$ cat config.mk
export PLATFORM = ihp-sg13g2
export DESIGN_NAME = quiz_response_scorer
export DESIGN_NICKNAME = d
export VERILOG_FILES = /design/src/rtl/quiz_response_scorer.sv
export SDC_FILE = /design/constraint.sdc
export NUM_CORES = 1
export LEC_CHECK = 0
export BUFFER_PORTS_ARGS = -buffer_cell sg13g2_buf_2
export CAP_MARGIN = 20
export CORE_ASPECT_RATIO = 1.75
export CORE_MARGIN = 20
export CORE_UTILIZATION = 45
export DETAILED_ROUTE_END_ITERATION = 10
export MAX_ROUTING_LAYER = Metal4
export SLEW_MARGIN = 20
export SYNTH_ARGS = -nofsm -noshare
export SYNTH_HDL_FRONTEND = slang
export SYNTH_SLANG_ARGS = --single-unit
$ cat constraint.sdc
create_clock -name clk -period 2.4 [get_ports clk]
set_clock_uncertainty 0.05 [all_clocks]
set_input_delay 0.48 -clock clk [delete_from_list [all_inputs] [get_ports clk]]
set_output_delay 0.48 -clock clk [all_outputs]
set_load 0.01 [all_outputs]
$ cat src/rtl/quiz_response_scorer.sv
// Per-question answer latch, close-time scoring and end-of-game ranking for three quiz players.
// Build option WRONG_PENALTY_EN: a locked wrong answer costs one point, floored at 0.
module quiz_response_scorer #(
    parameter int TIME_W = 12,
    parameter int NUM_Q  = 5
) (
    input  logic              clk,
    input  logic              reset,
    input  logic              tick_ms,
    input  logic              cctenable,
    input  logic              ld_game,
    input  logic [2:0]        question_selection,
    input  logic              endgame,
    input  logic [1:0]        correct_ans,
    input  logic              press_a,
    input  logic              press_b,
    input  logic              press_c,
    input  logic [1:0]        ans_a,
    input  logic [1:0]        ans_b,
    input  logic [1:0]        ans_c,
    output logic [2:0]        locked,
    output logic [1:0]        first_correct,
    output logic [3:0]        score_a,
    output logic [3:0]        score_b,
    output logic [3:0]        score_c,
    output logic [TIME_W+2:0] time_a,
    output logic [TIME_W+2:0] time_b,
    output logic [TIME_W+2:0] time_c,
    output logic [1:0]        rank1,
    output logic [1:0]        rank2,
    output logic [1:0]        rank3,
    output logic              rank_valid
);
    localparam int TT_W = TIME_W + 3;
    localparam logic [2:0][1:0] ORDER_INIT = {2'd2, 2'd1, 2'd0};
    localparam logic [2:0][1:0] RANK_NONE  = {2'd3, 2'd3, 2'd3};

    typedef enum logic [2:0] {IDLE, OPEN, CLOSE, RANK1, RANK2, RANK3, DONE} state_t;

    state_t                 state_q, state_d;
    logic                   cct_q;
    logic [TIME_W-1:0]      qtime_q;
    logic [2:0]             lock_q;
    logic [2:0][1:0]        ans_q;
    logic [2:0][TIME_W-1:0] lt_q;
    logic [1:0]             fc_q, first_q;
    logic [2:0][3:0]        score_q, score_nx;
    logic [2:0][TT_W-1:0]   time_q, time_nx;
    logic [2:0][1:0]        order_q, order_sw, rank_q;
    logic                   rank_valid_q;

    logic [2:0]             press_v, take, hit;
    logic [2:0][1:0]        ans_in;
    logic                   cct_rise, new_game, q_ok, later_better, s0;
    logic [1:0]             winner, p_e, p_l;

    assign press_v  = {press_c, press_b, press_a};
    assign ans_in   = {ans_c, ans_b, ans_a};
    assign cct_rise = cctenable & ~cct_q;
    assign new_game = ld_game && (question_selection == 3'b111);
    assign q_ok     = int'(question_selection) < NUM_Q;
    assign take     = press_v & ~lock_q;

    for (genvar i = 0; i < 3; i++) begin : g_pl
        logic               corr, bonus;
        logic [4:0]         s_add;
        logic [TT_W:0]      t_add;
        logic [3:0]         score_n;
        logic [TT_W-1:0]    time_n;

        assign hit[i] = take[i] && (ans_in[i] == correct_ans);
        assign corr   = lock_q[i] && (ans_q[i] == correct_ans);
        assign bonus  = (fc_q == 2'(i));
        assign s_add  = {1'b0, score_q[i]} + (bonus ? 5'd2 : 5'd1);
        assign t_add  = {1'b0, time_q[i]} + (TT_W+1)'(lt_q[i]);

        always_comb begin
            score_n = score_q[i];
            time_n  = time_q[i];
            if (corr) begin
                score_n = (s_add > 5'd15) ? 4'd15 : s_add[3:0];
                time_n  = t_add[TT_W] ? '1 : t_add[TT_W-1:0];
            end
`ifdef WRONG_PENALTY_EN
            else if (lock_q[i] && score_q[i] != 4'd0) begin
                score_n = score_q[i] - 4'd1;
            end
`endif
        end

        assign score_nx[i] = score_n;
        assign time_nx[i]  = time_n;
    end

    // Simultaneous correct presses resolve A > B > C.
    always_comb begin
        winner = 2'd3;
        if (hit[0])      winner = 2'd0;
        else if (hit[1]) winner = 2'd1;
        else if (hit[2]) winner = 2'd2;
    end

    // RANK2 compares slots 1/2; RANK1 and RANK3 compare slots 0/1.
    assign s0  = (state_q == RANK2);
    assign p_e = s0 ? order_q[1] : order_q[0];
    assign p_l = s0 ? order_q[2] : order_q[1];
    assign later_better = (score_q[p_l] > score_q[p_e]) ||
                          ((score_q[p_l] == score_q[p_e]) &&
                           ((time_q[p_l] < time_q[p_e]) ||
                            ((time_q[p_l] == time_q[p_e]) && (p_l < p_e))));

    always_comb begin
        order_sw = order_q;
        if (later_better) begin
            if (s0) begin
                order_sw[1] = order_q[2];
                order_sw[2] = order_q[1];
            end else begin
                order_sw[0] = order_q[1];
                order_sw[1] = order_q[0];
            end
        end
    end

    always_comb begin
        state_d = state_q;
        case (state_q)
            IDLE: begin
                if (endgame)               state_d = RANK1;
                else if (cct_rise && q_ok) state_d = OPEN;
            end
            OPEN:    if (!cctenable) state_d = CLOSE;
            CLOSE:   state_d = endgame ? RANK1 : IDLE;
            RANK1:   state_d = RANK2;
            RANK2:   state_d = RANK3;
            RANK3:   state_d = DONE;
            DONE:    if (!endgame) state_d = IDLE;
            default: state_d = IDLE;
        endcase
    end

    always_ff @(posedge clk) begin
        if (!reset) state_q <= IDLE;
        else        state_q <= state_d;
    end

    // Edge detector keeps sampling through reset so a held cctenable does not reopen a question.
    always_ff @(posedge clk) cct_q <= cctenable;

    always_ff @(posedge clk) begin
        if (!reset) begin
            qtime_q      <= '0;
            lock_q       <= '0;
            ans_q        <= '0;
            lt_q         <= '0;
            fc_q         <= 2'd3;
            first_q      <= 2'd3;
            score_q      <= '0;
            time_q       <= '0;
            order_q      <= ORDER_INIT;
            rank_q       <= RANK_NONE;
            rank_valid_q <= 1'b0;
        end else begin
            case (state_q)
                IDLE: begin
                    if (new_game) begin
                        score_q      <= '0;
                        time_q       <= '0;
                        first_q      <= 2'd3;
                        rank_q       <= RANK_NONE;
                        rank_valid_q <= 1'b0;
                    end
                    if (state_d == OPEN) begin
                        lock_q  <= '0;
                        ans_q   <= '0;
                        lt_q    <= '0;
                        qtime_q <= '0;
                        fc_q    <= 2'd3;
                    end
                    if (state_d == RANK1) order_q <= ORDER_INIT;
                end
                OPEN: begin
                    if (tick_ms && qtime_q != '1) qtime_q <= qtime_q + 1'b1;
                    for (int i = 0; i < 3; i++) begin
                        if (take[i]) begin
                            lock_q[i] <= 1'b1;
                            ans_q[i]  <= ans_in[i];
                            lt_q[i]   <= qtime_q;
                        end
                    end
                    if (fc_q == 2'd3 && winner != 2'd3) fc_q <= winner;
                end
                CLOSE: begin
                    score_q <= score_nx;
                    time_q  <= time_nx;
                    first_q <= fc_q;
                    if (state_d == RANK1) order_q <= ORDER_INIT;
                end
                RANK1, RANK2: order_q <= order_sw;
                RANK3: begin
                    order_q      <= order_sw;
                    rank_q       <= order_sw;
                    rank_valid_q <= 1'b1;
                end
                DONE: if (!endgame) rank_valid_q <= 1'b0;
                default: ;
            endcase
        end
    end

    assign locked        = lock_q;
    assign first_correct = first_q;
    assign score_a       = score_q[0];
    assign score_b       = score_q[1];
    assign score_c       = score_q[2];
    assign time_a        = time_q[0];
    assign time_b        = time_q[1];
    assign time_c        = time_q[2];
    assign rank1         = rank_q[0];
    assign rank2         = rank_q[1];
    assign rank3         = rank_q[2];
    assign rank_valid    = rank_valid_q;
endmodule

==> out/metrics.yaml, run 1 <==
ir_drop_mv: 4.23
htreeDepth: 5
end_kind: "flip-flop"
grtUsageTotal: 0.143
clk_path_buf_depth: 3
max_stage_delay_ns: 0.21
path_class: "reg -> reg"
max_freq_ghz: 0.405
post-route-period-util: 1.03
yosysSeqAreaShare: 0.369
relSlewSlack: 0.798
maxCapViolCount: 0
worstPathBufferInverterCount: 6
hold-path-cell-count: 1
path_cells: "nand2b_2 -> buf_1 -> o21ai_1 -> buf_1 -> and2_1 -> buf_2 -> a221oi_1 -> buf_2 -> nor4_2 -> and4_1 -> buf_1 -> nand3_1 -> o21ai_1 -> o21ai_1 -> buf_4 -> a21o_2 -> a21o_1"
ys_types: 38
cp_max_fo: 8
wire_per_inst_um: 27.3
grt_setup_unrepaired: "yes"
placed_area_sq_um: 19900
clock_sinks: 135
layout.nets: 1683
pin_count: 89
vias: 10400
gp_congestion: 0.632
cts_root_buffer: "buf_8"
die_area_sq_um: 58000
synth_seq_cells: 135
clk_pin_slew_ns: 0.03
die_h_um: 304
cts_hold_buf: 0
drc_errors: 0
drive_gt1_frac: 0.123
cp_top_family: "compound AO/OA/AOI/OAI gates"
port_buffers: 88
cpMaxStageDelayCell: "and4_1"
postSynthCellCount: 1327
r2r_cells: 17
setup_viol_count_final: 9
grt_first_pass_wirelength_mm: 68.0
arrival_ns: 2.68
syn-cell-area_sq_um: 17900
fin_crit_ns: 2.47
die_w_um: 191
p_leak_nw: 1190
place_ws_ns: -0.0814
rows: 69
ys_warn_count: 1
violations: "max-fanout violations, negative setup slack"
grt_pass1_vias: 9686
insertion_delay_ns: 0.38
cts_tree: "done"
synthFlopType: "dfrbpq_1"
synth.avg_cell_area_sq_um: 13.5
wl_mm: 45.6
drt_first_pass_iters: 5
finish.instance_area_sq_um: 21800
tap_cells: 0
cts_made_buffers: 49
gr-total-overflow: 0
fin_tns_setup_ns: -0.410
required_ns: 2.61
core_area_sq_um: 39200
dpl.hpwl_mm: 36.2
post-place-cells: 1575
crit_cells: 17
hold_class: "in -> reg"
drtIter0Drc: 735
instances_no_fill: 1668
vias_per_cell: 6.23
antenna_found_initial: 0
status: "complete, but fails checks"
start_util: 0.457
grt_max_degree: 17
antenna_left: 0
slew_violations: 0
setup_ws_ns: -0.0671
hold_viol_final: 0
cp-start-kind: "flip-flop"
diodes: 0
drv_fanout: 1
worst_slew_pin_slew_ns: 0.507
p_per_area_nw_per_um2: 285
area_growth_pct: 21.5
## worst reg2reg max path, delay by kind of cell (launching register included)
family,cells,stage delay (ns)
buffers and inverters,6,0.68
AO/OA/AOI/OAI,6,0.72
AND/OR/NAND/NOR,5,0.69
flip-flops,1,0.19
## cells in the mapped netlist (12+ instances only)
cell / n / area, sq um
mux2_1: 30 / 544
xor2_1: 22 / 319
and2_1: 36 / 327
a22oi_1: 61 / 662
and3_1: 14 / 178
a221oi_1: 28 / 406
a21o_1: 33 / 419
xnor2_1: 35 / 508
nand2b_1: 32 / 290
dfrbpq_1: 135 / 6610
buf_1: 113 / 820
nor2_1: 203 / 1470
nand3b_1: 12 / 152
nor2b_1: 24 / 218
or2_1: 16 / 145
nand2_1: 79 / 573
nand3_1: 47 / 426
o21ai_1: 113 / 1030
a21oi_1: 160 / 1450
nor3_1: 21 / 191
inv_1: 40 / 218
## kinds of logic after synthesis
| group | synth area share |
|---|---|
| compound gates | 0.231 |
| xor+xnor | 0.0462 |
| buf+inv | 0.0738 |
| flops | 0.369 |
| mux | 0.0304 |
| other cells | 0.000405 |
| simple gates | 0.248 |
## sequential cells by signal, indices dropped and copies added, names as in the netlist, 6 cells and up
signal / flops
time_b: 15
time_a: 15
ans_q: 6
qtime_q: 12
order_q: 6
time_c: 15
lt_q: 36
## per-layer routing
metal,wire [um],GRT usage
Metal5,0,-
Metal4,4140,0.0130
Metal3,16900,0.136
Metal2,24500,0.282
## worst paths after layout
kind | from | endpoint | slack [ns]
worst min-delay path | cctenable | cct_q | 0.18
worst max register to register | state_q[1] | order_q[3] | -0.07
worst max-delay path | state_q[1] | order_q[3] | -0.07
worst min register to register | ans_q[4] | ans_q[4] | 0.26
## placed cells by master (no fill, tap or decap), types with 2 or more instances in the layout
cell type  count
a21o_1        33
a21oi_1      157
a21oi_2       14
a221oi_1      28
a22oi_1       61
and2_1        35
and3_1        14
and4_1         3
buf_1        161
buf_16        16
buf_2        112
buf_4          6
buf_8         37
dfrbpq_1     133
dfrbpq_2       2
inv_1         47
mux2_1        30
nand2_1       78
nand2_2        4
nand2b_1      32
nand3_1       47
nand3b_1      12
nand4_1       11
nor2_1       202
nor2_2         4
nor2b_1       24
nor2b_2        2
nor3_1        21
nor4_1         3
nor4_2         2
o21ai_1      113
or2_1         16
or3_1          5
or4_1          5
tiehi        135
xnor2_1       35
xor2_1        22
## cell type report
type / count / area, sq um
fillers: 2313 / 17400
multi-input cells: 1017 / 10000
flip-flops and latches: 135 / 6620
repair buffers: 283 / 2370
clock buffers: 49 / 1500
tie cells: 135 / 980
inverters: 42 / 243
clock inverters: 7 / 38.1
## where the power goes
group          internal [mW]  switching (mW)
logic                 0.0893           0.196
registers               3.04          0.0120
clock network           1.98           0.870
total                   5.11            1.08
## through the flow
step | total power, mW | utilization | hold WS, ns
after detailed placement | 3.35 | 0.507 | 0.249
after global routing | 6.35 | 0.555 | 0.145
after floorplan | 3.26 | - | 0.232
final | 6.19 | 0.555 | 0.175
after global placement | 3.35 | 0.507 | 0.243
after CTS | 6.19 | 0.548 | 0.149
## what timing repair did
item	4_1_cts	5_1_grt
cloned	0	0
pin swaps	10	26
setup buffers	8	29
endpoints found under the setup margin	9	28
resized for setup	3	19
(Power assumes the default switching activity.)
==> inputs of run 2 (changes only) <==
- SETUP_SLACK_MARGIN: default -> 0.1
- SKIP_LAST_GASP: default -> 1
==> run 2 against run 1 <==
  * The run still ends with max-fanout violations, negative setup slack unresolved
  * Combinational power about the same
  * Sequential power about the same
  * Maximum frequency decreased by 2.7%
  * Register-to-register slack got worse by 0.07 ns
  * Global-route usage increased by 0.10 points
  * Final cell count increased by 1.2%
  * Flip-flop and latch count unchanged
  * Wire length increased by 0.85%
  * Clock power about the same
  * Die area unchanged
  * Design area increased by 1.0%
  * Critical path depth increased by 3
==> out/metrics.yaml, run 2 (synthesis results as in run 1) <==
path_class: "reg -> reg"
route.metal3.wl_mm: 17.0
cp_top_family: "compound AO/OA/AOI/OAI gates"
cts_made_buffers: 49
fin_util: 0.561
hold_path_end: "cct_q"
r2r_slack_ns: -0.14
place_ws_ns: -0.0814
arrival_ns: 2.74
cp-start-kind: "flip-flop"
setup_viol_count_final: 10
grt_first_pass_wirelength_mm: 68.6
grt_max_degree: 17
cts_root_buffer: "buf_8"
ir_drop_mv: 4.26
r2r_start: "state_q[1]"
layout.nets: 1703
wl_metal4_mm: 4.02
r2r_cells: 20
die_h_um: 304
worstPathBufferInverterCount: 8
power.total_mw: 6.19
max_freq_ghz: 0.394
drt_first_pass_iters: 4
tap_cells: 0
area_growth_pct: 22.8
grtUsageTotal: 0.144
grt_setup_unrepaired: "yes"
rows: 69
hold-path-cell-count: 1
violations: "max-fanout violations, negative setup slack"
largest_reg_flops: 36
htreeDepth: 5
gr-total-overflow: 0
placed_area_sq_um: 19900
diodes: 0
use_metal3: 0.136
p_leak_nw: 1180
use_metal2: 0.284
hold_viol_final: 0
path_cells: "nand2b_2 -> buf_1 -> o21ai_1 -> buf_2 -> buf_1 -> buf_1 -> buf_2 -> nand3_1 -> buf_1 -> a21o_1 -> a221oi_1 -> or4_1 -> a221oi_1 -> or3_1 -> a221oi_1 -> buf_1 -> buf_1 -> or2_1 -> a221oi_1 -> a21o_1"
start_util: 0.457
required_ns: 2.61
max_stage_delay_ns: 0.21
core_area_sq_um: 39200
worst_slew_pin_slew_ns: 0.491
drc_errors: 0
cts_hold_buf: 0
clock_sinks: 135
maxCapViolCount: 0
gp_congestion: 0.632
pin_count: 89
drv_fanout: 1
clk_path_buf_depth: 3
hold_class: "in -> reg"
setup_ws_ns: -0.135
final_cell_mix: "nor2_1, buf_1, a21oi_1"
grt_pass1_vias: 9756
layout_commonest_cell: "nor2_1"
worstReg2RegEnd: "order_q[1]"
cpMaxStageDelayCell: "a221oi_1"
wl_mm: 45.9
vias: 10500
multi_input_area_sq_um: 10000
p_per_area_nw_per_um2: 282
status: "complete, but fails checks"
drtIter0Drc: 764
top_usage_layer: "Metal2"
die_w_um: 191
metal2_length_mm: 24.9
fin_crit_ns: 2.54
antenna_left: 0
worstHoldStart: "cctenable"
port_buffers: 88
end_kind: "flip-flop"
insertion_delay_ns: 0.38
dpl.hpwl_mm: 36.2
antenna_found_initial: 0
cts_tree: "done"
metal4_usage: 0.0132
post-route-period-util: 1.06
slew_violations: 0
seqCellArea_sq_um: 6620
clk_pin_slew_ns: 0.03
cp_max_fo: 5
wire_per_inst_um: 27.2
die_area_sq_um: 58000
vias_per_cell: 6.21
relSlewSlack: 0.804
finish.instance_area_sq_um: 22000
drive_gt1_frac: 0.130
crit_top_cell: "buf_1"
nFillCells: 2308
top_register: "lt_q"
-- run 2: cell types whose count changed in the layout (fill, tap and decap cells not counted), sizes merged --
cell	change
buf	+20
-- run 2: worst register-to-register path, stage delays in order, from the launching register on --
cell and delay [ns]:
dfrbpq_2 0.19, nand2b_2 0.14, buf_1 0.08, o21ai_1 0.09
buf_2 0.13, buf_1 0.08, buf_1 0.06, buf_2 0.07
nand3_1 0.10, buf_1 0.10, a21o_1 0.11, a221oi_1 0.21
or4_1 0.14, a221oi_1 0.04, or3_1 0.17, a221oi_1 0.14
buf_1 0.12, buf_1 0.07, or2_1 0.12, a221oi_1 0.09
a21o_1 0.12
-- run 2: stage by stage --
stage | instances | hold slack (ns) | setup TNS, ns
after detailed placement | 1575 | 0.249 | -0.369
final | 1688 | 0.176 | -0.935
after CTS | 1658 | 0.149 | 0
after floorplan | 1461 | 0.232 | 0
after global routing | 1688 | 0.145 | -1.98
after global placement | 1575 | 0.243 | -0.429
-- run 2: cell type report --
class / instances / area share
Clock buffer: 49 / 0.0684
Clock inverter: 7 / 0.00173
Inverter: 42 / 0.0111
Multi-Input combinational cell: 1017 / 0.456
Sequential cell: 135 / 0.301
Tie cell: 135 / 0.0446
Timing Repair Buffer: 303 / 0.117
-- run 2: per-layer routing --
layer / part of all wire / up-vias
Metal4: 0.088 / 0
Metal3: 0.37 / 475
Metal2: 0.54 / 4739
Metal1: - / 5275
Metal5: 0 / -
-- run 2: worst max path at each step --
stage / slack, ns / to / cells after the start / from
2_1_floorplan: 0.24 / rank2[0] / 15 / state_q[2]
3_3_place_gp: -0.08 / rank1[0] / 15 / state_q[1]
3_5_place_dp: -0.08 / rank1[1] / 15 / state_q[1]
4_1_cts: 0.03 / rank2[0] / 17 / state_q[1]
5_1_grt: -0.22 / rank2[1] / 14 / state_q[1]
6_report: -0.14 / order_q[1] / 20 / state_q[1]
-- run 2: repair_timing --
action	in CTS	in global routing
setup buffers	27	30
gates resized for setup	16	20
endpoints found under the hold margin	0	0
pin swaps	25	32
endpoints found under the setup margin	19	48
-- run 2: power by group --
group | internal [mW] | switching [mW] | total [mW]
logic | 0.0911 | 0.197 | 0.288
registers | 3.04 | 0.0120 | 3.05
clock network | 1.98 | 0.869 | 2.85
==> inputs of run 3 (changes only) <==
- CORE_MARGIN: 20 -> 22
- CORE_UTILIZATION: 45 -> 40
- RECOVER_POWER: default -> 25
==> run 3 against run 2 <==
  * The flow still finishes with violations (max-fanout violations, negative setup slack)
  * Final cell count is 0.18% lower
  * Clock power hardly changed
  * Power is 0.18% lower
  * Combinational power is 1% lower
  * Critical path type unchanged
  * Largest cell class unchanged
==> out/metrics.yaml, run 3 (synthesis results as in run 1) <==
status: "complete, but fails checks"
dpl.hpwl_mm: 37.4
p_per_area_nw_per_um2: 282
area_growth_pct: 22.5
cp_top_family: "compound AO/OA/AOI/OAI gates"
clk_path_buf_depth: 3
insertion_delay_ns: 0.38
setup_ws_ns: -0.0410
port_buffers: 88
hold_class: "in -> reg"
drt_first_pass_iters: 5
drive_gt1_frac: 0.108
arrival_ns: 2.66
final_cell_mix: "buf_1, nor2_1, a21oi_1"
path_class: "reg -> reg"
clock_sinks: 135
layout.nets: 1700
cpMaxStageDelayCell: "a221oi_1"
rows: 73
p_leak_nw: 1470
worst_slew_pin_slew_ns: 0.417
max_stage_delay_ns: 0.24
htreeDepth: 5
largest_reg_flops: 36
violations: "max-fanout violations, negative setup slack"
vias: 10700
cp-start-kind: "flip-flop"
die_h_um: 324
cp_max_fo: 7
cts_made_buffers: 49
antenna_found_initial: 0
top_register: "lt_q"
gr-total-overflow: 0
grtUsageTotal: 0.130
required_ns: 2.62
core_area_sq_um: 44000
antenna_left: 0
post-route-period-util: 1.02
drv_fanout: 1
wl_mm: 47.0
end_kind: "flip-flop"
relSlewSlack: 0.834
drtIter0Drc: 701
grt_first_pass_wirelength_mm: 69.5
vias_per_cell: 6.32
pin_count: 89
power.total_mw: 6.18
ir_drop_mv: 7.66
gp_congestion: 0.646
cts_hold_buf: 0
setup_viol_count_final: 9
hold_viol_final: 0
grt_pass1_vias: 9644
path_cells: "nand2b_2 -> buf_2 -> o21ai_1 -> buf_2 -> nand2_1 -> a21o_1 -> a221oi_1 -> or4_1 -> a221oi_1 -> or3_1 -> a221oi_1 -> o21ai_1 -> buf_4 -> buf_2 -> nor3_2 -> a21o_1"
die_area_sq_um: 66000
tap_cells: 0
grt_setup_unrepaired: "yes"
fin_crit_ns: 2.44
die_w_um: 204
nFillCells: 2684
diodes: 0
start_util: 0.407
max_freq_ghz: 0.410
slew_violations: 0
drc_errors: 0
worstPathBufferInverterCount: 4
wire_per_inst_um: 27.9
layout_commonest_cell: "buf_1"
fin_tns_setup_ns: -0.267
clk_pin_slew_ns: 0.03
grt_max_degree: 17
cts_root_buffer: "buf_8"
cts_tree: "done"
maxCapViolCount: 0
-- run 3: cell types whose count changed in the layout (fill, tap and decap cells not counted), moves of 3 or more --
cell / delta
nand2_2: +3
buf_1: +37
buf_2: -41
nand2_1: -3
-- run 3: layout make-up --
cell class              instances  area, sq um  share of cell area
inverters                      42          243              0.0111
multi-input cells            1017        10000               0.458
clock buffers                  49         1500              0.0686
clock inverters                 7         38.1             0.00174
flip-flops and latches        135         6620               0.302
repair buffers                300         2500               0.114
tie cells                     135          980              0.0447
-- run 3: path summary, 6_finish.rpt --
check	from	end	slack, ns	cells after the start
worst max register to register	state_q[1]	order_q[3]	-0.04	16
worst min-delay path	cctenable	cct_q	0.19	1
worst max-delay path	state_q[1]	order_q[3]	-0.04	16
worst min register to register	ans_q[1]	ans_q[1]	0.25	2
-- run 3: where the power goes --
group,internal [mW],switching [mW]
Sequential,3.04,0.0118
Combinational,0.0902,0.194
Clock,1.98,0.861
Total,5.11,1.07
-- run 3: per-layer routing --
layer / GRT usage / vias to the layer above / wire length (um)
Metal3: 0.118 / 576 / 16900
Metal4: 0.0180 / 0 / 5370
Metal1: - / 5270 / -
Metal5: - / - / 0
Metal2: 0.258 / 4809 / 24700
-- run 3: worst reg2reg max path, stage delays in order (launching register included) --
cell and delay (ns):
dfrbpq_1 0.19, nand2b_2 0.13, buf_2 0.10, o21ai_1 0.15, buf_2 0.14, nand2_1 0.11, a21o_1 0.16, a221oi_1 0.24
or4_1 0.16, a221oi_1 0.05, or3_1 0.19, a221oi_1 0.15, o21ai_1 0.12, buf_4 0.12, buf_2 0.09, nor3_2 0.09
a21o_1 0.09
-- run 3: through the flow --
| stage | hold WS, ns | instances | utilization | worst slack, ns | instance area, sq um |
|---|---|---|---|---|---|
| CTS | 0.146 | 1653 | 0.492 | 0.0362 | 21700 |
| global placement | 0.241 | 1576 | 0.452 | 0.0272 | 19900 |
| finish | 0.186 | 1685 | 0.498 | -0.0410 | 21900 |
| detailed placement | 0.247 | 1576 | 0.452 | -0.0372 | 19900 |
| floorplan | 0.232 | 1461 | - | 0.242 | 18900 |
| global route | 0.152 | 1685 | 0.498 | -0.201 | 21900 |
-- run 3: repair_timing --
action | 4_1_cts | 5_1_grt
pin swaps | 21 | 42
endpoints found under the setup margin | 21 | 38
setup buffers | 21 | 32
resized for setup | 22 | 20
endpoints found under the hold margin | 0 | 0
